Note: the PDK is modified. The flow below ran on IHP SG13G2 with a modified .lib file, in which the cells' delays, pin capacitances and power were randomly rescaled. The results are therefore not those of the original IHP SG13G2. The other PDK files (.lef, .gds, wire RC) are unchanged.

File: src/rtl/iram_bitrmw_ctrl_if.sv
`default_nettype none
// ============================================================================
// Module   : iram_bitrmw_ctrl_if
// Brief    : Request/response bus of the 8051-style internal data memory.
// Revision : 1.0 - initial release
// ============================================================================
interface iram_bitrmw_ctrl_if;
    logic       req;
    logic       ready;
    logic       we;
    logic       is_bit;
    logic       indirect;
    logic [7:0] addr;
    logic [7:0] wdata;
    logic       wbit;
    logic       rvalid;
    logic [7:0] rdata;
    logic       rbit;
    logic       err;
    logic       init_done;

    modport master (
        output req, we, is_bit, indirect, addr, wdata, wbit,
        input  ready, rvalid, rdata, rbit, err, init_done
    );

    modport slave (
        input  req, we, is_bit, indirect, addr, wdata, wbit,
        output ready, rvalid, rdata, rbit, err, init_done
    );
endinterface
`default_nettype wire

File: src/rtl/iram_bitrmw_ctrl.sv
`default_nettype none
// ============================================================================
// Module   : iram_bitrmw_ctrl
// Brief    : 8051 internal data memory (lower RAM, SFR, optional upper RAM)
//            with byte/bit access, two-cycle bit RMW and post-reset clear.
//            Optional per-byte even parity: define IRAM_PARITY_EN.
// Revision : 1.0 - initial release
// ============================================================================
module iram_bitrmw_ctrl #(
    parameter int         LOW_DEPTH  = 128,
    parameter int         UPPER_EN   = 1,
    parameter logic [7:0] FILL_VALUE = 8'h00,
    parameter logic [7:0] SFR_FILL   = 8'h00
) (
    input  wire               clock,
    input  wire               reset,
    iram_bitrmw_ctrl_if.slave bus
);

`ifdef IRAM_PARITY_EN
    localparam int c_W = 9;
`else
    localparam int c_W = 8;
`endif

    localparam logic [1:0] c_ST_INIT = 2'd0;
    localparam logic [1:0] c_ST_IDLE = 2'd1;
    localparam logic [1:0] c_ST_RMW  = 2'd2;

    localparam logic [1:0] c_RG_LOW  = 2'd0;
    localparam logic [1:0] c_RG_SFR  = 2'd1;
    localparam logic [1:0] c_RG_UP   = 2'd2;

    function automatic logic [c_W-1:0] f_enc(input logic [7:0] b);
`ifdef IRAM_PARITY_EN
        f_enc = {^b, b};
`else
        f_enc = b;
`endif
    endfunction

    logic [1:0]     r_state;
    logic [1:0]     w_state_nx;
    logic [6:0]     r_cnt;
    logic           w_accept;

    logic [1:0]     w_region;
    logic [6:0]     w_idx;
    logic [2:0]     w_bsel;
    logic           w_illegal;

    logic [c_W-1:0] r_lower [LOW_DEPTH];
    logic [c_W-1:0] r_sfr   [128];
    logic [c_W-1:0] w_lo_rd;
    logic [c_W-1:0] w_sfr_rd;
    logic [c_W-1:0] w_up_rd;
    logic [c_W-1:0] w_rd_word;
    logic [7:0]     w_rd_byte;
    logic           w_rd_bad;

    logic [1:0]     r_rmw_region;
    logic [6:0]     r_rmw_idx;
    logic [2:0]     r_rmw_bsel;
    logic           r_rmw_wbit;
    logic [7:0]     r_rmw_byte;
`ifdef IRAM_PARITY_EN
    logic           r_rmw_bad;
`endif
    logic [7:0]     w_merged;
    logic           w_rmw_abort;

    logic           w_lo_we;
    logic           w_sfr_we;
    logic           w_up_we;
    logic [6:0]     w_wr_idx;
    logic [c_W-1:0] w_wd;
    logic [c_W-1:0] w_sfr_wd;

    logic           r_rvalid;
    logic [7:0]     r_rdata;
    logic           r_rbit;
    logic           r_err;

    assign w_accept      = (r_state == c_ST_IDLE) && bus.req;
    assign bus.ready     = (r_state == c_ST_IDLE);
    assign bus.init_done = (r_state != c_ST_INIT);
    assign bus.rvalid    = r_rvalid;
    assign bus.rdata     = r_rdata;
    assign bus.rbit      = r_rbit;
    assign bus.err       = r_err;

    // ------------------------------------------------------------------
    // FSM
    // ------------------------------------------------------------------
    always_ff @(posedge clock or posedge reset) begin
        if (reset) begin
            r_state <= c_ST_INIT;
        end else begin
            r_state <= w_state_nx;
        end
    end

    always_comb begin
        w_state_nx = r_state;
        case (r_state)
            c_ST_INIT: if (r_cnt == 7'd127) w_state_nx = c_ST_IDLE;
            c_ST_IDLE: if (w_accept && bus.we && bus.is_bit) w_state_nx = c_ST_RMW;
            c_ST_RMW:  w_state_nx = c_ST_IDLE;
            default:   w_state_nx = c_ST_INIT;
        endcase
    end

    // ------------------------------------------------------------------
    // Address decode: bit addresses 00h-7Fh live in bytes 20h-2Fh,
    // 80h-FFh in the bit-addressable SFRs (addresses ending in 0h/8h).
    // ------------------------------------------------------------------
    always_comb begin
        w_region  = c_RG_LOW;
        w_idx     = bus.addr[6:0];
        w_bsel    = bus.addr[2:0];
        w_illegal = 1'b0;
        if (bus.is_bit) begin
            if (!bus.addr[7]) begin
                w_region = c_RG_LOW;
                w_idx    = {3'b010, bus.addr[6:3]};
            end else begin
                w_region = c_RG_SFR;
                w_idx    = {bus.addr[6:3], 3'b000};
            end
        end else if (bus.addr[7]) begin
            if (!bus.indirect) begin
                w_region = c_RG_SFR;
            end else begin
                w_region  = c_RG_UP;
                w_illegal = (UPPER_EN == 0);
            end
        end
    end

    // ------------------------------------------------------------------
    // Storage
    // ------------------------------------------------------------------
    always_ff @(posedge clock) begin
        if (w_lo_we) r_lower[w_wr_idx] <= w_wd;
    end

    always_ff @(posedge clock) begin
        if (w_sfr_we) r_sfr[w_wr_idx] <= w_sfr_wd;
    end

    generate
        if (UPPER_EN != 0) begin : g_upper
            logic [c_W-1:0] r_upper [128];
            always_ff @(posedge clock) begin
                if (w_up_we) r_upper[w_wr_idx] <= w_wd;
            end
            assign w_up_rd = r_upper[w_idx];
        end else begin : g_no_upper
            logic w_unused_up;
            assign w_unused_up = w_up_we;
            assign w_up_rd     = '0;
        end
    endgenerate

    assign w_lo_rd  = r_lower[w_idx];
    assign w_sfr_rd = r_sfr[w_idx];

    always_comb begin
        w_rd_word = w_lo_rd;
        case (w_region)
            c_RG_SFR: w_rd_word = w_sfr_rd;
            c_RG_UP:  w_rd_word = w_up_rd;
            default:  w_rd_word = w_lo_rd;
        endcase
    end

    assign w_rd_byte = w_rd_word[7:0];
`ifdef IRAM_PARITY_EN
    assign w_rd_bad    = ^w_rd_word;
    assign w_rmw_abort = (r_state == c_ST_RMW) && r_rmw_bad;
`else
    assign w_rd_bad    = 1'b0;
    assign w_rmw_abort = 1'b0;
`endif

    always_comb begin
        w_merged             = r_rmw_byte;
        w_merged[r_rmw_bsel] = r_rmw_wbit;
    end

    // ------------------------------------------------------------------
    // Single shared write port per array: sweep, byte write or RMW.
    // ------------------------------------------------------------------
    always_comb begin
        w_lo_we  = 1'b0;
        w_sfr_we = 1'b0;
        w_up_we  = 1'b0;
        w_wr_idx = r_cnt;
        w_wd     = f_enc(FILL_VALUE);
        w_sfr_wd = f_enc(SFR_FILL);
        case (r_state)
            c_ST_INIT: begin
                w_lo_we  = 1'b1;
                w_sfr_we = 1'b1;
                w_up_we  = (UPPER_EN != 0);
            end
            c_ST_IDLE: begin
                if (w_accept && bus.we && !bus.is_bit && !w_illegal) begin
                    w_wr_idx = w_idx;
                    w_wd     = f_enc(bus.wdata);
                    w_sfr_wd = f_enc(bus.wdata);
                    w_lo_we  = (w_region == c_RG_LOW);
                    w_sfr_we = (w_region == c_RG_SFR);
                    w_up_we  = (w_region == c_RG_UP);
                end
            end
            c_ST_RMW: begin
                if (!w_rmw_abort) begin
                    w_wr_idx = r_rmw_idx;
                    w_wd     = f_enc(w_merged);
                    w_sfr_wd = f_enc(w_merged);
                    w_lo_we  = (r_rmw_region == c_RG_LOW);
                    w_sfr_we = (r_rmw_region == c_RG_SFR);
                    w_up_we  = (r_rmw_region == c_RG_UP);
                end
            end
            default: ;
        endcase
    end

    // ------------------------------------------------------------------
    // Sweep counter, response registers and RMW capture
    // ------------------------------------------------------------------
    always_ff @(posedge clock or posedge reset) begin
        if (reset) begin
            r_cnt        <= 7'd0;
            r_rvalid     <= 1'b0;
            r_rdata      <= 8'h00;
            r_rbit       <= 1'b0;
            r_err        <= 1'b0;
            r_rmw_region <= c_RG_LOW;
            r_rmw_idx    <= 7'd0;
            r_rmw_bsel   <= 3'd0;
            r_rmw_wbit   <= 1'b0;
            r_rmw_byte   <= 8'h00;
`ifdef IRAM_PARITY_EN
            r_rmw_bad    <= 1'b0;
`endif
        end else begin
            r_rvalid <= 1'b0;
            r_err    <= 1'b0;
            if (r_state == c_ST_INIT) begin
                r_cnt <= r_cnt + 7'd1;
            end
            if (w_accept) begin
                if (!bus.we) begin
                    r_rvalid <= 1'b1;
                    if (w_illegal) begin
                        r_rdata <= 8'h00;
                        r_rbit  <= 1'b0;
                        r_err   <= 1'b1;
                    end else begin
                        r_rdata <= w_rd_byte;
                        r_rbit  <= bus.is_bit ? w_rd_byte[w_bsel] : 1'b0;
                        r_err   <= w_rd_bad;
                    end
                end else if (w_illegal) begin
                    r_err <= 1'b1;
                end else if (bus.is_bit) begin
                    // The target byte is read now so the merge needs no extra read cycle.
                    r_rmw_region <= w_region;
                    r_rmw_idx    <= w_idx;
                    r_rmw_bsel   <= w_bsel;
                    r_rmw_wbit   <= bus.wbit;
                    r_rmw_byte   <= w_rd_byte;
`ifdef IRAM_PARITY_EN
                    r_rmw_bad    <= w_rd_bad;
`endif
                end
            end
            if (w_rmw_abort) begin
                r_err <= 1'b1;
            end
        end
    end

    a_quiet_init: assert property (@(posedge clock) disable iff (reset)
        (r_state == c_ST_INIT) |-> !(r_rvalid || r_err));

    a_rmw_single: assert property (@(posedge clock) disable iff (reset)
        (r_state == c_ST_RMW) |=> (r_state == c_ST_IDLE));

endmodule
`default_nettype wire

File: src/flat_wrapper.sv
// flat-port wrapper written by rule: the top's interface ports become plain ports
module iram_bitrmw_ctrl_flat 
#(
    parameter int         LOW_DEPTH  = 128,
    parameter int         UPPER_EN   = 1,
    parameter logic [7:0] FILL_VALUE = 8'h00,
    parameter logic [7:0] SFR_FILL   = 8'h00
)
  (clock, reset, bus_req, bus_we, bus_is_bit, bus_indirect, bus_addr, bus_wdata, bus_wbit, bus_ready, bus_rvalid, bus_rdata, bus_rbit, bus_err, bus_init_done);
  iram_bitrmw_ctrl_if bus_i ();
  input  wire clock;
  input  wire reset;
  input wire logic [$bits(bus_i.req)-1:0] bus_req;
  input wire logic [$bits(bus_i.we)-1:0] bus_we;
  input wire logic [$bits(bus_i.is_bit)-1:0] bus_is_bit;
  input wire logic [$bits(bus_i.indirect)-1:0] bus_indirect;
  input wire logic [$bits(bus_i.addr)-1:0] bus_addr;
  input wire logic [$bits(bus_i.wdata)-1:0] bus_wdata;
  input wire logic [$bits(bus_i.wbit)-1:0] bus_wbit;
  output wire logic [$bits(bus_i.ready)-1:0] bus_ready;
  output wire logic [$bits(bus_i.rvalid)-1:0] bus_rvalid;
  output wire logic [$bits(bus_i.rdata)-1:0] bus_rdata;
  output wire logic [$bits(bus_i.rbit)-1:0] bus_rbit;
  output wire logic [$bits(bus_i.err)-1:0] bus_err;
  output wire logic [$bits(bus_i.init_done)-1:0] bus_init_done;
  assign bus_i.req = bus_req;
  assign bus_i.we = bus_we;
  assign bus_i.is_bit = bus_is_bit;
  assign bus_i.indirect = bus_indirect;
  assign bus_i.addr = bus_addr;
  assign bus_i.wdata = bus_wdata;
  assign bus_i.wbit = bus_wbit;
  assign bus_ready = bus_i.ready;
  assign bus_rvalid = bus_i.rvalid;
  assign bus_rdata = bus_i.rdata;
  assign bus_rbit = bus_i.rbit;
  assign bus_err = bus_i.err;
  assign bus_init_done = bus_i.init_done;
  iram_bitrmw_ctrl #(.LOW_DEPTH(LOW_DEPTH), .UPPER_EN(UPPER_EN), .FILL_VALUE(FILL_VALUE), .SFR_FILL(SFR_FILL)) u_core (.clock(clock), .reset(reset), .bus(bus_i));
endmodule
File: config.mk
export PLATFORM = ihp-sg13g2
export DESIGN_NAME = iram_bitrmw_ctrl_flat
export DESIGN_NICKNAME = d
export VERILOG_FILES = /design/src/rtl/iram_bitrmw_ctrl_if.sv /design/src/rtl/iram_bitrmw_ctrl.sv /design/src/flat_wrapper.sv
export SDC_FILE = /design/constraint.sdc
export NUM_CORES = 2
export LEC_CHECK = 0
export BUFFER_PORTS_ARGS = -buffer_cell sg13g2_buf_2
export CAP_MARGIN = 40
export CORE_MARGIN = 20
export CORE_UTILIZATION = 37
export DETAILED_ROUTE_END_ITERATION = 16
export LIB_FILES = /design/modified/sg13g2_stdcell_typ_1p20V_25C.lib
export RECOVER_POWER = 100
export SKIP_LAST_GASP = 1
export SYNTH_ARGS = -nofsm -noshare
export SYNTH_HDL_FRONTEND = slang
export SYNTH_SLANG_ARGS = --single-unit
File: constraint.sdc
create_clock -name clock -period 2 [get_ports clock]
set_input_delay 0 -clock clock [delete_from_list [all_inputs] [get_ports clock]]
set_output_delay 0 -clock clock [all_outputs]
set_load 0.1 [all_outputs]
File: ihp-sg13g2_excerpts/config.mk
# From ihp-sg13g2/config.mk (excerpt)
# The design's config.mk overrides what is set with ?=.
export DONT_USE_CELLS += \
sg13g2_lgcp_1 \
sg13g2_sighold \
sg13g2_slgcp_1 \
sg13g2_dfrbp_2
export MIN_ROUTING_LAYER    ?= Metal2
export MAX_ROUTING_LAYER    ?= Metal5
File: ihp-sg13g2_excerpts/tech.lef
# From ihp-sg13g2/lef/sg13g2_tech.lef (excerpt)
LAYER Metal2
  TYPE ROUTING ;
  DIRECTION VERTICAL ;
  PITCH 0.48 ;
  WIDTH 0.20 ;
END Metal2
LAYER Metal3
  TYPE ROUTING ;
  DIRECTION HORIZONTAL ;
  PITCH 0.42 ;
  WIDTH 0.20 ;
END Metal3
LAYER Metal4
  TYPE ROUTING ;
  DIRECTION VERTICAL ;
  PITCH 0.48 ;
  WIDTH 0.20 ;
END Metal4
LAYER Metal5
  TYPE ROUTING ;
  DIRECTION HORIZONTAL ;
  PITCH 0.42 ;
  WIDTH 0.20 ;
END Metal5
# From ihp-sg13g2/lef/sg13g2_stdcell.lef (excerpt)
SITE CoreSite
  CLASS CORE ;
  SIZE 0.48 BY 3.78 ;
END CoreSite
File: ihp-sg13g2_excerpts/setRC.tcl
# From ihp-sg13g2/setRC.tcl (excerpt)
# Resistance in kohm and capacitance in pF, per um of wire. Final timing uses extracted values instead.
set_layer_rc -layer Metal2 -resistance 2.53519E-03 -capacitance 1.69121E-04
set_layer_rc -layer Metal3 -resistance 1.54329E-03 -capacitance 1.82832E-04
set_layer_rc -layer Metal4 -resistance 6.31424E-04 -capacitance 1.66454E-04
set_layer_rc -layer Metal5 -resistance 6.84051E-04 -capacitance 8.57431E-05
set_wire_rc -signal -resistance 2.07259E-03 -capacitance 1.73072E-04
set_wire_rc -clock -resistance 2.48603E-03 -capacitance 1.44812E-04
File: ihp-sg13g2_excerpts/modified/cells.lib
/* Modified .lib (not the original IHP SG13G2 values) */
/* An excerpt, not the whole library; the values are the modified ones that the flow read. It holds,
   for a selection of cell families, the type with the most instances after synthesis. Some cells of
   the worst setup path after layout are included. Delay tables are given for some arcs of that
   path, cut to the rows and columns near its slews and loads. Where several tables fit an arc's
   edges, the slowest sets its delay; tables that set no delay on this path are left out. The other
   tables are samples, cut to their first index points. Other cells, attributes and tables are
   omitted. */
/* /design/modified/sg13g2_stdcell_typ_1p20V_25C.lib (modified) */
library (sg13g2_stdcell_typ_1p20V_25C) {
  delay_model : table_lookup;
  capacitive_load_unit (1,pf);
  leakage_power_unit : "1pW";
  time_unit : "1ns";
  voltage_unit : "1V";
  nom_voltage : 1.2;
  power_lut_template (POWER_7x7ds1) {
    variable_1 : input_transition_time;
    variable_2 : total_output_net_capacitance;
  }
  lu_table_template (TIMING_DELAY_7x7ds1) {
    variable_1 : input_net_transition;
    variable_2 : total_output_net_capacitance;
  }
  power_lut_template (passive_POWER_7x1ds1) {
    variable_1 : input_transition_time;
  }
  cell (sg13g2_a21o_1) {
    area : 12.7008;
    pin (X) {
      direction : "output";
      function : "((A1*A2)+B1)";
      timing () {
        related_pin : "A2";
        timing_sense : positive_unate;
        timing_type : combinational;
        when : "!B1";
        cell_fall (TIMING_DELAY_7x7ds1) {
          index_1 ("0.0186, 0.0966");
          index_2 ("0.001, 0.0234");
          values ( \
            "0.0824535, 0.135327", \
            "0.108079, 0.161492" \
          );
        }
      }
    }
    pin (A1) {
      direction : "input";
      capacitance : 0.0033698;
      rise_capacitance : 0.00336038;
      fall_capacitance : 0.00337924;
    }
    pin (A2) {
      direction : "input";
      capacitance : 0.0034811;
      rise_capacitance : 0.00353572;
      fall_capacitance : 0.00342647;
    }
    pin (B1) {
      direction : "input";
      capacitance : 0.00326322;
      rise_capacitance : 0.00334299;
      fall_capacitance : 0.00318346;
    }
  }
  cell (sg13g2_a21oi_1) {
    area : 9.072;
    cell_leakage_power : 176.295;
    pin (Y) {
      direction : "output";
      function : "!((A1*A2)+B1)";
      internal_power () {
        related_pin : "B1";
        rise_power (POWER_7x7ds1) {
          index_1 ("0.0186, 0.0966, 0.174");
          index_2 ("0.001, 0.0234");
          values ( \
            "0.00116853, 0.00140168", \
            "0.00113756, 0.00127201", \
            "0.0012178, 0.00123212" \
          );
        }
      }
    }
    pin (A1) {
      direction : "input";
      capacitance : 0.00373726;
      rise_capacitance : 0.00370254;
      fall_capacitance : 0.00377198;
    }
    pin (A2) {
      direction : "input";
      capacitance : 0.00378137;
      rise_capacitance : 0.00383882;
      fall_capacitance : 0.00372392;
    }
    pin (B1) {
      direction : "input";
      capacitance : 0.00356908;
      rise_capacitance : 0.00365651;
      fall_capacitance : 0.00348166;
    }
  }
  cell (sg13g2_and3_1) {
    area : 12.7008;
    cell_leakage_power : 199.46;
    pin (X) {
      direction : "output";
      function : "(A*B*C)";
    }
    pin (A) {
      direction : "input";
      capacitance : 0.00276393;
      rise_capacitance : 0.00275617;
      fall_capacitance : 0.00277168;
    }
    pin (B) {
      direction : "input";
      capacitance : 0.00274071;
      rise_capacitance : 0.00278662;
      fall_capacitance : 0.0026948;
    }
    pin (C) {
      direction : "input";
      capacitance : 0.0027495;
      rise_capacitance : 0.0028085;
      fall_capacitance : 0.0026905;
    }
  }
  cell (sg13g2_and4_1) {
    area : 14.5152;
    pin (X) {
      direction : "output";
      function : "(A*B*C*D)";
      timing () {
        related_pin : "C";
        timing_sense : positive_unate;
        timing_type : combinational;
        cell_fall (TIMING_DELAY_7x7ds1) {
          index_1 ("0.0186, 0.0966, 0.174, 0.3294");
          index_2 ("0.001, 0.0234, 0.039");
          values ( \
            "0.0430623, 0.0776434, 0.0984144", \
            "0.0659154, 0.100951, 0.121798", \
            "0.0816749, 0.117634, 0.1385", \
            "0.104734, 0.142507, 0.163443" \
          );
        }
      }
    }
    pin (A) {
      direction : "input";
      capacitance : 0.00258305;
      rise_capacitance : 0.00256848;
      fall_capacitance : 0.00259762;
    }
    pin (B) {
      direction : "input";
      capacitance : 0.00272041;
      rise_capacitance : 0.00275798;
      fall_capacitance : 0.00268283;
    }
    pin (C) {
      direction : "input";
      capacitance : 0.0027154;
      rise_capacitance : 0.00276312;
      fall_capacitance : 0.00266768;
    }
    pin (D) {
      direction : "input";
      capacitance : 0.00272407;
      rise_capacitance : 0.00278208;
      fall_capacitance : 0.00266605;
    }
  }
  cell (sg13g2_buf_4) {
    area : 14.5152;
    cell_leakage_power : 479.043;
    pin (X) {
      direction : "output";
      function : "A";
    }
    pin (A) {
      direction : "input";
      capacitance : 0.00333193;
      rise_capacitance : 0.00347328;
      fall_capacitance : 0.0031906;
    }
  }
  cell (sg13g2_dfrbpq_1) {
    area : 48.9888;
    cell_leakage_power : 791.3;
    pin (Q) {
      direction : "output";
      function : "IQ";
      timing () {
        related_pin : "CLK";
        timing_sense : non_unate;
        timing_type : rising_edge;
        cell_rise (TIMING_DELAY_7x7ds1) {
          index_1 ("0.0186, 0.0966");
          index_2 ("0.001, 0.0234, 0.039");
          values ( \
            "0.134428, 0.190538, 0.22779", \
            "0.166739, 0.223344, 0.260695" \
          );
        }
      }
    }
    pin (CLK) {
      direction : "input";
      capacitance : 0.00271429;
      rise_capacitance : 0.00290996;
      fall_capacitance : 0.002486;
      internal_power () {
        rise_power (passive_POWER_7x1ds1) {
          index_1 ("0.0186, 0.0966");
          values ( \
            "0.0079537, 0.00767556" \
          );
        }
      }
    }
    pin (D) {
      direction : "input";
      capacitance : 0.00139123;
      rise_capacitance : 0.00138134;
      fall_capacitance : 0.00140113;
    }
    pin (RESET_B) {
      direction : "input";
      capacitance : 0.00498493;
      rise_capacitance : 0.00499466;
      fall_capacitance : 0.00497681;
    }
    ff (IQ,IQN) {
      clear : "RESET_B'";
      clocked_on : "CLK";
      next_state : "D";
    }
  }
  cell (sg13g2_dlygate4sd3_1) {
    area : 16.3296;
    pin (X) {
      direction : "output";
      function : "A";
      timing () {
        related_pin : "A";
        timing_sense : positive_unate;
        timing_type : combinational;
        cell_rise (TIMING_DELAY_7x7ds1) {
          index_1 ("0.0186, 0.0966");
          index_2 ("0.0234, 0.039");
          values ( \
            "0.338364, 0.374238", \
            "0.370889, 0.406698" \
          );
        }
      }
    }
    pin (A) {
      direction : "input";
      capacitance : 0.00135158;
      rise_capacitance : 0.00133484;
      fall_capacitance : 0.00136831;
    }
  }
  cell (sg13g2_inv_1) {
    area : 5.4432;
    cell_leakage_power : 118.446;
    pin (Y) {
      direction : "output";
      function : "!(A)";
      timing () {
        related_pin : "A";
        timing_sense : negative_unate;
        timing_type : combinational;
        cell_rise (TIMING_DELAY_7x7ds1) {
          index_1 ("0.0186, 0.0966, 0.174");
          index_2 ("0.001, 0.0234, 0.039");
          values ( \
            "0.0146009, 0.0602768, 0.0909773", \
            "0.0282817, 0.0904391, 0.122363", \
            "0.0351161, 0.114331, 0.149978" \
          );
        }
      }
    }
    pin (A) {
      direction : "input";
      capacitance : 0.0025807;
      rise_capacitance : 0.00262728;
      fall_capacitance : 0.00253414;
    }
  }
  cell (sg13g2_mux4_1) {
    area : 38.1024;
    cell_leakage_power : 646.315;
    pin (X) {
      direction : "output";
      function : "(A0*(!S0*!S1))+(A1*(S0*!S1))+(A2*(!S0*S1))+(A3*(S0*S1))";
      timing () {
        related_pin : "A0";
        timing_sense : positive_unate;
        timing_type : combinational;
        cell_rise (TIMING_DELAY_7x7ds1) {
          index_1 ("0.0186, 0.0966");
          index_2 ("0.001, 0.0234, 0.039");
          values ( \
            "0.131993, 0.208488, 0.251656", \
            "0.163628, 0.240252, 0.283437" \
          );
        }
      }
    }
    pin (A0) {
      direction : "input";
      capacitance : 0.00261546;
      rise_capacitance : 0.00265633;
      fall_capacitance : 0.00257458;
    }
    pin (A1) {
      direction : "input";
      capacitance : 0.00259416;
      rise_capacitance : 0.00263252;
      fall_capacitance : 0.0025558;
    }
    pin (A2) {
      direction : "input";
      capacitance : 0.00261419;
      rise_capacitance : 0.00265343;
      fall_capacitance : 0.00257494;
    }
    pin (A3) {
      direction : "input";
      capacitance : 0.00267224;
      rise_capacitance : 0.00271039;
      fall_capacitance : 0.00263409;
    }
    pin (S0) {
      direction : "input";
      capacitance : 0.00775385;
      rise_capacitance : 0.00924082;
      fall_capacitance : 0.00626689;
    }
    pin (S1) {
      direction : "input";
      capacitance : 0.00471697;
      rise_capacitance : 0.0047689;
      fall_capacitance : 0.00466503;
    }
  }
  cell (sg13g2_nand2_1) {
    area : 7.2576;
    cell_leakage_power : 173.053;
    pin (Y) {
      direction : "output";
      function : "!(A*B)";
    }
    pin (A) {
      direction : "input";
      capacitance : 0.00354969;
      rise_capacitance : 0.003601;
      fall_capacitance : 0.00349839;
    }
    pin (B) {
      direction : "input";
      capacitance : 0.00366309;
      rise_capacitance : 0.00380812;
      fall_capacitance : 0.00351805;
    }
  }
  cell (sg13g2_nand3b_1) {
    area : 12.7008;
    pin (Y) {
      direction : "output";
      function : "!(!A_N*B*C)";
      timing () {
        related_pin : "C";
        timing_sense : negative_unate;
        timing_type : combinational;
        cell_fall (TIMING_DELAY_7x7ds1) {
          index_1 ("0.0186, 0.0966");
          index_2 ("0.001, 0.0234, 0.039");
          values ( \
            "0.0548136, 0.178643, 0.263469", \
            "0.0775517, 0.206525, 0.291806" \
          );
        }
      }
    }
    pin (A_N) {
      direction : "input";
      capacitance : 0.00273375;
      rise_capacitance : 0.0027706;
      fall_capacitance : 0.00269689;
    }
    pin (B) {
      direction : "input";
      capacitance : 0.0036569;
      rise_capacitance : 0.00378691;
      fall_capacitance : 0.00352688;
    }
    pin (C) {
      direction : "input";
      capacitance : 0.0036775;
      rise_capacitance : 0.00382671;
      fall_capacitance : 0.00352829;
    }
  }
  cell (sg13g2_nor2_1) {
    area : 7.2576;
    cell_leakage_power : 122.727;
    pin (Y) {
      direction : "output";
      function : "!(A+B)";
      internal_power () {
        related_pin : "B";
        rise_power (POWER_7x7ds1) {
          index_1 ("0.0186, 0.0966, 0.174");
          index_2 ("0.001, 0.0234, 0.039");
          values ( \
            "0.00169615, 0.0020134, 0.00201531", \
            "0.00163281, 0.00182107, 0.00184804", \
            "0.00174982, 0.00180427, 0.00181873" \
          );
        }
      }
    }
    pin (A) {
      direction : "input";
      capacitance : 0.00273661;
      rise_capacitance : 0.00271096;
      fall_capacitance : 0.00276226;
    }
    pin (B) {
      direction : "input";
      capacitance : 0.00262715;
      rise_capacitance : 0.00269349;
      fall_capacitance : 0.00256081;
    }
  }
  cell (sg13g2_nor3_1) {
    area : 9.072;
    pin (Y) {
      direction : "output";
      function : "!(A+B+C)";
      timing () {
        related_pin : "B";
        timing_sense : negative_unate;
        timing_type : combinational;
        cell_rise (TIMING_DELAY_7x7ds1) {
          index_1 ("0.0186, 0.0966");
          index_2 ("0.0234, 0.039, 0.0648");
          values ( \
            "0.208027, 0.313335, 0.486751", \
            "0.230148, 0.33574, 0.509709" \
          );
        }
      }
    }
    pin (A) {
      direction : "input";
      capacitance : 0.00270988;
      rise_capacitance : 0.00267312;
      fall_capacitance : 0.00274664;
    }
    pin (B) {
      direction : "input";
      capacitance : 0.00272003;
      rise_capacitance : 0.00271139;
      fall_capacitance : 0.00272869;
    }
    pin (C) {
      direction : "input";
      capacitance : 0.00260888;
      rise_capacitance : 0.00267856;
      fall_capacitance : 0.00253921;
    }
  }
  cell (sg13g2_o21ai_1) {
    area : 9.072;
    cell_leakage_power : 227.952;
    pin (Y) {
      direction : "output";
      function : "!((A1+A2)*B1)";
      timing () {
        related_pin : "A2";
        timing_sense : negative_unate;
        timing_type : combinational;
        cell_rise (TIMING_DELAY_7x7ds1) {
          index_1 ("0.0186, 0.0966, 0.174");
          index_2 ("0.001, 0.0234");
          values ( \
            "0.0339206, 0.125491", \
            "0.0509805, 0.146155", \
            "0.0629544, 0.166341" \
          );
        }
      }
    }
    pin (A1) {
      direction : "input";
      capacitance : 0.00360756;
      rise_capacitance : 0.00370667;
      fall_capacitance : 0.00350844;
    }
    pin (A2) {
      direction : "input";
      capacitance : 0.00357444;
      rise_capacitance : 0.00377447;
      fall_capacitance : 0.00337442;
    }
    pin (B1) {
      direction : "input";
      capacitance : 0.0034343;
      rise_capacitance : 0.00353059;
      fall_capacitance : 0.00333801;
    }
  }
  cell (sg13g2_or2_1) {
    area : 9.072;
    cell_leakage_power : 217.152;
    pin (X) {
      direction : "output";
      function : "(A+B)";
      timing () {
        related_pin : "A";
        timing_sense : positive_unate;
        timing_type : combinational;
        cell_rise (TIMING_DELAY_7x7ds1) {
          index_1 ("0.0186, 0.0966, 0.174");
          index_2 ("0.001, 0.0234");
          values ( \
            "0.0445297, 0.0966494", \
            "0.073889, 0.126422", \
            "0.0928226, 0.146043" \
          );
        }
      }
    }
    pin (A) {
      direction : "input";
      capacitance : 0.0021725;
      rise_capacitance : 0.00216418;
      fall_capacitance : 0.00218081;
    }
    pin (B) {
      direction : "input";
      capacitance : 0.00202147;
      rise_capacitance : 0.00206708;
      fall_capacitance : 0.00197584;
    }
  }
  cell (sg13g2_tiehi) {
    area : 7.2576;
    cell_leakage_power : 153.295;
    pin (L_HI) {
      direction : "output";
      function : "1";
    }
  }
  cell (sg13g2_xnor2_1) {
    area : 14.5152;
    cell_leakage_power : 255.145;
    pin (Y) {
      direction : "output";
      function : "!(A^B)";
      timing () {
        related_pin : "A";
        timing_sense : non_unate;
        timing_type : combinational;
        cell_rise (TIMING_DELAY_7x7ds1) {
          index_1 ("0.0186, 0.0966");
          index_2 ("0.001, 0.0234");
          values ( \
            "0.0533082, 0.182687", \
            "0.080299, 0.214211" \
          );
        }
      }
    }
    pin (A) {
      direction : "input";
      capacitance : 0.00528448;
      rise_capacitance : 0.00531568;
      fall_capacitance : 0.00525328;
    }
    pin (B) {
      direction : "input";
      capacitance : 0.00478301;
      rise_capacitance : 0.00480303;
      fall_capacitance : 0.00476299;
    }
  }
}
# results with the modified .lib
* After elaboration in Yosys (flattened, before gate mapping)
Memory sizes are Yosys's and may differ from the RTL's. Cells that the tools add are included.
Storage, ports and cells: bits in writable memories 3072, flip-flop bits (word level) 40, logic and storage cells 74, memories 3, bits of input ports 23
Operators by class: bitwise logic cells 1, magnitude comparators 3, reduce and logical (&&, ||, !) cells 13, equality and inequality tests 9, add/sub/neg operators 1, multiplexer cells 34
Memories:
- u_core.g_upper.r_upper | words 128, bits a word 8, read ports 1, clocked after memory_dff 0, write ports 1, RTL line iram_bitrmw_ctrl.sv:153 | logic [c_W-1:0] r_upper [128];
- u_core.r_lower | words 128, bits a word 8, read ports 1, clocked after memory_dff 0, write ports 1, RTL line iram_bitrmw_ctrl.sv:52 | logic [c_W-1:0] r_lower [LOW_DEPTH];
- u_core.r_sfr | words 128, bits a word 8, read ports 1, clocked after memory_dff 0, write ports 1, RTL line iram_bitrmw_ctrl.sv:53 | logic [c_W-1:0] r_sfr [128];
Operators by type and width (number):
- 8-bit one-hot mux with 2 select lines | 2
- 7-bit 2-to-1 mux | 3
- 1-bit 2-to-1 mux | 15
- 7-bit one-hot mux with 2 select lines | 1
- 2-bit 2-to-1 mux | 5
- 1-bit one-hot mux with 3 select lines | 3
- 8-bit bitwise mux | 1
- 3-bit by 4-bit less-than comparator with 1-bit output, second input constant | 2
- 8-bit 2-to-1 mux | 1
- 7-bit by 1-bit adder with 7-bit output, second input constant | 1
- 7-bit equality test, second input constant | 1
- 2-bit by 1-bit equality test with 1-bit output, second input constant | 3
- 2-bit equality test, second input constant | 3
- 2-bit logical NOT | 3
- 2-bit one-hot mux with 3 select lines | 1
- 1-bit logical AND | 5
- 2-bit by 1-bit != test with 1-bit output, second input constant | 2
- 2-bit AND reduction | 2
- 1-bit binary-select mux with 3-bit select | 1
- 1-bit demux with 3-bit select | 1
- 3-bit by 1-bit >= comparator with 1-bit output, second input constant | 1
- 3-bit AND reduction | 1
- 2-bit nonzero test | 1
- 1-bit logical NOT | 1
- 1-bit NOT | 1

* Logic depth before layout (Yosys ltp)
depth after elaboration 8, mapped depth 21, gate-level depth less buffers 12

* Worst setup path before layout
Ideal clock, no wire load.
path type register -> register, start point reg u_core.r_state[0], end point mem u_core.r_lower[25][6], buffers on the path 9, data arrival time 1.599 ns, library setup time 0.103 ns, slack 0.298 ns, clock period less this slack 1.702 ns, cell stages (with the launch flop) 21, cells stage by stage dfrbpq_1 > buf_4 > nor2b_2 > and3_1 > and2_1 > buf_8 > nor2_1 > buf_4 > nand2_1 > nand2_1 > buf_8 > nor3_1 > buf_4 > nand2_1 > buf_4 > buf_4 > nor2_1 > buf_4 > buf_4 > nor2_1 > a21oi_1
On the way: longest elaborated chain between the ends 8, elaborated cells on any way between the ends 14
Ends and longest elaborated chain:
- from (decl) | RTL line iram_bitrmw_ctrl.sv:42 | logic [1:0] r_state;
- from (signal assigned) | RTL line iram_bitrmw_ctrl.sv:97 | r_state <= c_ST_INIT;
- from (signal assigned) | RTL line iram_bitrmw_ctrl.sv:99 | r_state <= w_state_nx;
- 2-bit by 1-bit equality test with 1-bit output (*)
- named net bus_ready | RTL line flat_wrapper.sv:20 | output wire logic [$bits(bus_i.ready)-1:0] bus_ready;
- 1-bit logical AND | RTL line iram_bitrmw_ctrl.sv:84 | assign w_accept = (r_state == c_ST_IDLE) && bus.req;
- 1-bit logical AND (2 in a row) | RTL line iram_bitrmw_ctrl.sv:208 | if (w_accept && bus.we && !bus.is_bit && !w_illegal) begin
- 1-bit 2-to-1 mux | RTL line iram_bitrmw_ctrl.sv:208
- 1-bit one-hot mux with 3 select lines | RTL line iram_bitrmw_ctrl.sv:201 | case (r_state)
- 1-bit 2-to-1 mux | RTL line iram_bitrmw_ctrl.sv:144 | if (w_lo_we) r_lower[w_wr_idx] <= w_wd;
- 1-bit 2-to-1 mux (not written as such) | RTL line iram_bitrmw_ctrl.sv:144
- to (decl) | RTL line iram_bitrmw_ctrl.sv:52
Mark *: on every way through the listed nets, which the timed path passes. The rest lies on a longest branch.

* Final worst setup path
start point in bus_addr[6], end point reg u_core.r_rbit, in the netlist u_core.bus.rbit
On the way: longest elaborated chain between the ends 7, elaborated cells on any way between the ends 9
Ends and longest elaborated chain:
- from (decl) | RTL line flat_wrapper.sv:17 | input wire logic [$bits(bus_i.addr)-1:0] bus_addr;
- 7-bit 2-to-1 mux | RTL line iram_bitrmw_ctrl.sv:123 | if (!bus.addr[7]) begin
- 7-bit 2-to-1 mux (*) | RTL line iram_bitrmw_ctrl.sv:122 | if (bus.is_bit) begin
- memory read 128 x 8 bit, on equally long branches
- 8-bit one-hot mux with 2 select lines (*) | RTL line iram_bitrmw_ctrl.sv:170 | case (w_region)
- 1-bit binary-select mux with 3-bit select (*) | RTL line iram_bitrmw_ctrl.sv:264 | r_rbit <= bus.is_bit ? w_rd_byte[w_bsel] : 1'b0;
- 1-bit 2-to-1 mux (not written as such) (*) | RTL line iram_bitrmw_ctrl.sv:264
- 1-bit 2-to-1 mux (*) | RTL line iram_bitrmw_ctrl.sv:264
- to (signal assigned) | RTL line iram_bitrmw_ctrl.sv:264
- to (decl) | RTL line iram_bitrmw_ctrl.sv:81 | logic r_rbit;
Mark *: on every way between the ends. The rest lies on a longest branch, timed or not. The select of a mux whose other input is x is not followed. A chain may end at the register's enable or synchronous reset.

* The excerpt's cells in the synthesized netlist
Cells by type:
- nor2_1 | number 3164, area 22963.0 um^2
- dfrbpq_1 | number 3112, area 152453.1 um^2
- a21oi_1 | number 2961, area 26862.2 um^2
- nand2_1 | number 1021, area 7410.0 um^2
- buf_4 | number 722, area 10480.0 um^2
- o21ai_1 | number 626, area 5679.1 um^2
- mux4_1 | number 455, area 17336.6 um^2
- and3_1 | number 94, area 1193.9 um^2
- inv_1 | number 79, area 430.0 um^2
- nor3_1 | number 58, area 526.2 um^2
- a21o_1 | number 55, area 698.5 um^2
- or2_1 | number 50, area 453.6 um^2
- and4_1 | number 22, area 319.3 um^2
- nand3b_1 | number 17, area 215.9 um^2
- xnor2_1 | number 4, area 58.1 um^2
- tiehi | number 1, area 7.3 um^2
- other types (23) | number 2233, area 26549.6 um^2
- all cells | number 14674, area 273636.4 um^2

* Worst setup path after layout, arc by arc
Loads are pin plus wire capacitance. Wire resistance can move a delay away from a plain table lookup.
Launch: path type input -> register, arrival at the input port 0.0000 ns
Arc by arc:
- dlygate4sd3_1 | timing arc A -> X, transitions rise -> rise, wire delay to the input 0.0006 ns, input transition 0.0013 ns, fanout 1, output load 0.0379 pF, arc delay 0.3636 ns, output arrival 0.3642 ns
- buf_2 | timing arc A -> X, transitions rise -> rise, wire delay to the input 0.0020 ns, input transition 0.1330 ns, fanout 7, output load 0.0455 pF, arc delay 0.1388 ns, output arrival 0.5050 ns
- nand3b_1 | timing arc C -> Y, transitions rise -> fall, wire delay to the input 0.0013 ns, input transition 0.0822 ns, fanout 3, output load 0.0227 pF, arc delay 0.1971 ns, output arrival 0.7034 ns
- o21ai_1 | timing arc B1 -> Y, transitions fall -> rise, wire delay to the input 0.0004 ns, input transition 0.1902 ns, fanout 2, output load 0.0292 pF, arc delay 0.1223 ns, output arrival 0.8261 ns
- buf_8 | timing arc A -> X, transitions rise -> rise, wire delay to the input 0.0009 ns, input transition 0.1810 ns, fanout 6, output load 0.0360 pF, arc delay 0.1071 ns, output arrival 0.9340 ns
- buf_2 | timing arc A -> X, transitions rise -> rise, wire delay to the input 0.0007 ns, input transition 0.0300 ns, fanout 6, output load 0.0973 pF, arc delay 0.1577 ns, output arrival 1.0925 ns
- nand4_1 | timing arc A -> Y, transitions rise -> fall, wire delay to the input 0.0088 ns, input transition 0.1638 ns, fanout 1, output load 0.0179 pF, arc delay 0.2270 ns, output arrival 1.3284 ns
- buf_2 | timing arc A -> X, transitions fall -> fall, wire delay to the input 0.0004 ns, input transition 0.2145 ns, fanout 1, output load 0.0046 pF, arc delay 0.1082 ns, output arrival 1.4369 ns
- and4_1 | timing arc C -> X, transitions fall -> fall, wire delay to the input 0.0000 ns, input transition 0.0232 ns, fanout 1, output load 0.0057 pF, arc delay 0.0516 ns, output arrival 1.4886 ns
- nor3_1 | timing arc B -> Y, transitions fall -> rise, wire delay to the input 0.0001 ns, input transition 0.0184 ns, fanout 1, output load 0.0364 pF, arc delay 0.2952 ns, output arrival 1.7839 ns
- buf_2 | timing arc A -> X, transitions rise -> rise, wire delay to the input 0.0016 ns, input transition 0.3703 ns, fanout 1, output load 0.0054 pF, arc delay 0.1333 ns, output arrival 1.9188 ns
- nand4_1 | timing arc C -> Y, transitions rise -> fall, wire delay to the input 0.0000 ns, input transition 0.0308 ns, fanout 2, output load 0.0192 pF, arc delay 0.2078 ns, output arrival 2.1266 ns
- and4_1 | timing arc C -> X, transitions fall -> fall, wire delay to the input 0.0005 ns, input transition 0.2195 ns, fanout 1, output load 0.0037 pF, arc delay 0.0928 ns, output arrival 2.2199 ns
- a21o_1 | timing arc B1 -> X, transitions fall -> fall, wire delay to the input 0.0000 ns, input transition 0.0179 ns, fanout 1, output load 0.0048 pF, arc delay 0.0828 ns, output arrival 2.3026 ns
- a21o_1 | timing arc A2 -> X, transitions fall -> fall, wire delay to the input 0.0000 ns, input transition 0.0262 ns, fanout 1, output load 0.0124 pF, arc delay 0.1119 ns, output arrival 2.4146 ns
- o21ai_1 | timing arc A2 -> Y, transitions fall -> rise, wire delay to the input 0.0002 ns, input transition 0.0450 ns, fanout 1, output load 0.0041 pF, arc delay 0.0524 ns, output arrival 2.4672 ns
At the end point: data arrival time 2.4672 ns, required time 2.2936 ns, slack -0.1736 ns

# results with the modified .lib
==> results.py <==
metrics = {
    "sta": {
        "skew_ns": 0.0194,
        "fin_crit_ns": 2.17,
        "fmax_mhz": 460,
        "finalWorstSetupSlack_ns": -0.174,
        "rsz0062_at_grt": "yes",
        "final-setup-viol-count": 16,
        "slew_violations": 0,
        "drv_fanout": 5,
        "relSlewSlack_pct": 77.4,
        "tightestPinTransition_ns": 0.567,
        "tns_ns": -0.729,
        "hold_violations": 0,
        "post-route-period-util_pct": 109,
    },
    "synthesis": {
        "avgSynthCellArea_um2": 18.6,
        "synthCells": 14674,
        "syn_area_mm2": 0.274,
        "synth_seq_area_share_pct": 55.7,
        "synth.area.top_cells": "dfrbpq_1 (56%), a21oi_1 (9.8%), nor2_1 (8.4%)",
        "yosysMostFrequentCell": "nor2_1",
        "synthXorXnorAreaFrac_pct": 0.0371,
        "synth_seq_cells": 3112,
        "synth_largest_area_cell": "dfrbpq_1",
        "synthTopCellsByCount": "nor2_1 (3164), dfrbpq_1 (3112), a21oi_1 (2961)",
        "yosys_most_used_dff": "dfrbpq_1",
        "ys_types": 39,
        "synth-simple-area-share_pct": 14.3,
        "synth_compound_area_share_pct": 13.9,
        "ys_warn_count": 1,
        "synth_top_area_share_pct": 55.7,
        "synth_comb_area_leader": "simple AND/OR/NAND/NOR gates",
        "synth.mux.area_fraction_pct": 7.60,
    },
    "global_route": {
        "grtUsageTotal_pct": 11.7,
        "antenna_found_initial": 19,
        "grt_overflow": 0,
        "first_global_vias": 123531,
        "grt_start_max_net_pins": 17,
        "grt_pass1_wl_um": 1070000,
    },
    "place": {
        "gp_congestion": 0.571,
        "post-dp-hpwl_um": 614000,
        "dp_cells": 19475,
        "place_area_mm2": 0.315,
        "preCtsSetupSlack_ns": -0.634,
        "io_buffer_count": 34,
    },
    "clocking": {
        "clock_latency_ns": 0.40,
        "clk_pin_slew_ns": 0.02,
        "clk_path_buf_depth": 4,
        "cts_sinks": 3112,
        "ctsRootBufferMaster": "buf_16",
        "numCtsBuffers": 459,
        "cts_tree": "done",
        "h-tree-depth": 6,
    },
    "critical_path": {
        "worstPathArrival_ns": 2.47,
        "worst_setup_path_start_kind": "input pin",
        "r2r_cells": 16,
        "reg2reg_from": "u_core.r_state[0]$_DFFE_PP0P_",
        "required_ns": 2.29,
        "r2r_slack_ns": 0.02,
        "endpoint_kind": "flop",
        "r2r_end": "u_core.r_lower[33][1]$_DFFE_PP_",
        "cp_max_fo": 7,
        "crit_type": "in2reg",
    },
    "final_layout": {
        "drive_gt1_share_pct": 11.6,
        "final_util_pct": 45.7,
        "final_area_mm2": 0.336,
        "fin_nets": 19983,
        "syn_to_final_growth_pct": 22.7,
        "stdcell_count": 20031,
    },
    "floorplan": {
        "io_pins": 36,
        "start_util_pct": 37.3,
        "dieWidth_um": 900,
        "core-area_mm2": 0.734,
        "rows": 226,
        "die_y_um": 900,
        "dieArea_mm2": 0.810,
        "well_tap_count": 0,
    },
    "hold_path": {
        "min_to": "u_core.r_rmw_idx[4]$_DFFE_PP0P_",
        "hp-class": "in2reg",
        "hold_depth": 6,
        "min_from": "bus_addr[4]",
    },
    "pwr": {
        "irDropWorstVdd_mv": 23.4,
        "p_per_area_mw_per_mm2": 437,
        "p_leak_nw": 66800,
    },
    "detailed_routing": {
        "vias": 126812,
        "routed_wl_um": 769000,
        "drt_iter0_drc": 9456,
        "wl_per_cell_um": 38.4,
        "drtPass1Iterations": 8,
        "viasPerCell": 6.33,
        "wl_metal2_um": 349000,
        "detail-route-antenna-nets": 0,
        "metal3RoutedLength_um": 356000,
        "post-route-drc-count": 0,
        "wl_metal4_um": 58300,
    },
    "flow_run": {
        "maxCapViolCount": 0,
    },
    "outcome": {
        "violations": "fanout limit, setup timing",
        "status": "finished with violations",
    },
}
sequential cells by signal (all words and copies together), names as in the netlist, 2 cells and up:
signal	cells
u_core.r_rmw_byte	8
u_core.g_upper.r_upper	1024
u_core.r_cnt	7
u_core.r_state	2
u_core.r_rmw_bsel	3
u_core.r_sfr	1024
u_core.r_rmw_idx	7
u_core.r_rmw_region	2
u_core.bus.rdata	8
u_core.r_lower	1024
worst max-delay path by stage:
stage / startpoint / end / cells after the start
2_1_floorplan: u_core.r_state[0]$_DFFE_PP0P_ / u_core.r_lower[25][6]$_DFFE_PP_ / 20
3_3_place_gp: bus_is_bit / u_core.bus.rbit$_DFFE_PP0P_ / 17
3_5_place_dp: bus_is_bit / u_core.bus.rbit$_DFFE_PP0P_ / 17
4_1_cts: bus_is_bit / u_core.bus.rbit$_DFFE_PP0P_ / 18
5_1_grt: u_core.r_state[0]$_DFFE_PP0P_ / u_core.g_upper.r_upper[127][3]$_DFFE_PP_ / 15
6_report: bus_addr[6] / u_core.bus.rbit$_DFFE_PP0P_ / 16
metrics by stage:
step | hold WS [ns] | power [W]
4_1_cts | 0.0242 | 0.146
3_3_place_gp | 0.222 | 0.102
5_1_grt | 0.0525 | 0.152
6_report | 0.224 | 0.147
3_5_place_dp | 0.225 | 0.102
2_1_floorplan | 0.120 | 0.0915
power by group:
part	switching, W	internal, W	total, W
logic	0.0158	0.00764	0.0235
clock network	0.0191	0.0248	0.0439
registers	0.00495	0.0744	0.0794
cell usage in the layout (no fill, tap or decap), types with 49 or more instances in the layout:
cell	netlist	routed
a21o_1	55	55
a21oi_1	2961	2958
a221oi_1	149	149
a22oi_1	253	253
and2_1	60	60
and3_1	94	94
buf_1	441	1712
buf_16	7	517
buf_2	333	817
buf_4	722	407
buf_8	237	538
dfrbpq_1	3112	3112
inv_1	79	79
mux2_1	191	191
mux4_1	455	455
nand2_1	1021	1020
nand2b_1	106	104
nand3_1	259	259
nand4_1	87	87
nor2_1	3164	3148
nor3_1	58	57
o21ai_1	626	626
or2_1	50	49
tiehi	1	3072
cells by family after synthesis:
logic type                count (synthesis)
buffers and inverters                  1819
xor gates and xnor gates                  7
other                                     2
muxes                                   646
DFF                                    3112
AOI/OAI and AO/OA                      4044
and+or+nand+nor                        5044
worst max-delay path, cell delays in order:
cell	delay, ns
dlygate4sd3_1	0.36
buf_2	0.14
nand3b_1	0.20
o21ai_1	0.12
buf_8	0.11
buf_2	0.16
nand4_1	0.23
buf_2	0.11
and4_1	0.05
nor3_1	0.30
buf_2	0.13
nand4_1	0.21
and4_1	0.09
a21o_1	0.08
a21o_1	0.11
o21ai_1	0.05
area by class of cell:
class	count	area [um2]
antenna	12	65.3
clock buffer	519	23500
clock inverter	1	7.26
fill	42129	399000
inverter	79	430
multi-input combinational	9741	98200
sequential	3112	152000
tie	3073	22300
timing repair buffer	3494	38700
routing by layer:
layer,vias to the layer above,share of wire [%],GRT usage [%]
Metal5,-,0.79,0.228
Metal2,60448,45,26.0
Metal3,5271,46,20.0
Metal1,60846,-,-
Metal4,247,7.6,1.27
repair_timing:
action,4_1_cts,5_1_grt
setup endpoints to repair,12,725
pin swaps,0,3
endpoints found under the hold margin,81,0
resized for setup,2,45
hold buffers,21,0
setup buffers,0,3
No activity file was read; power rests on OpenSTA's default activity.
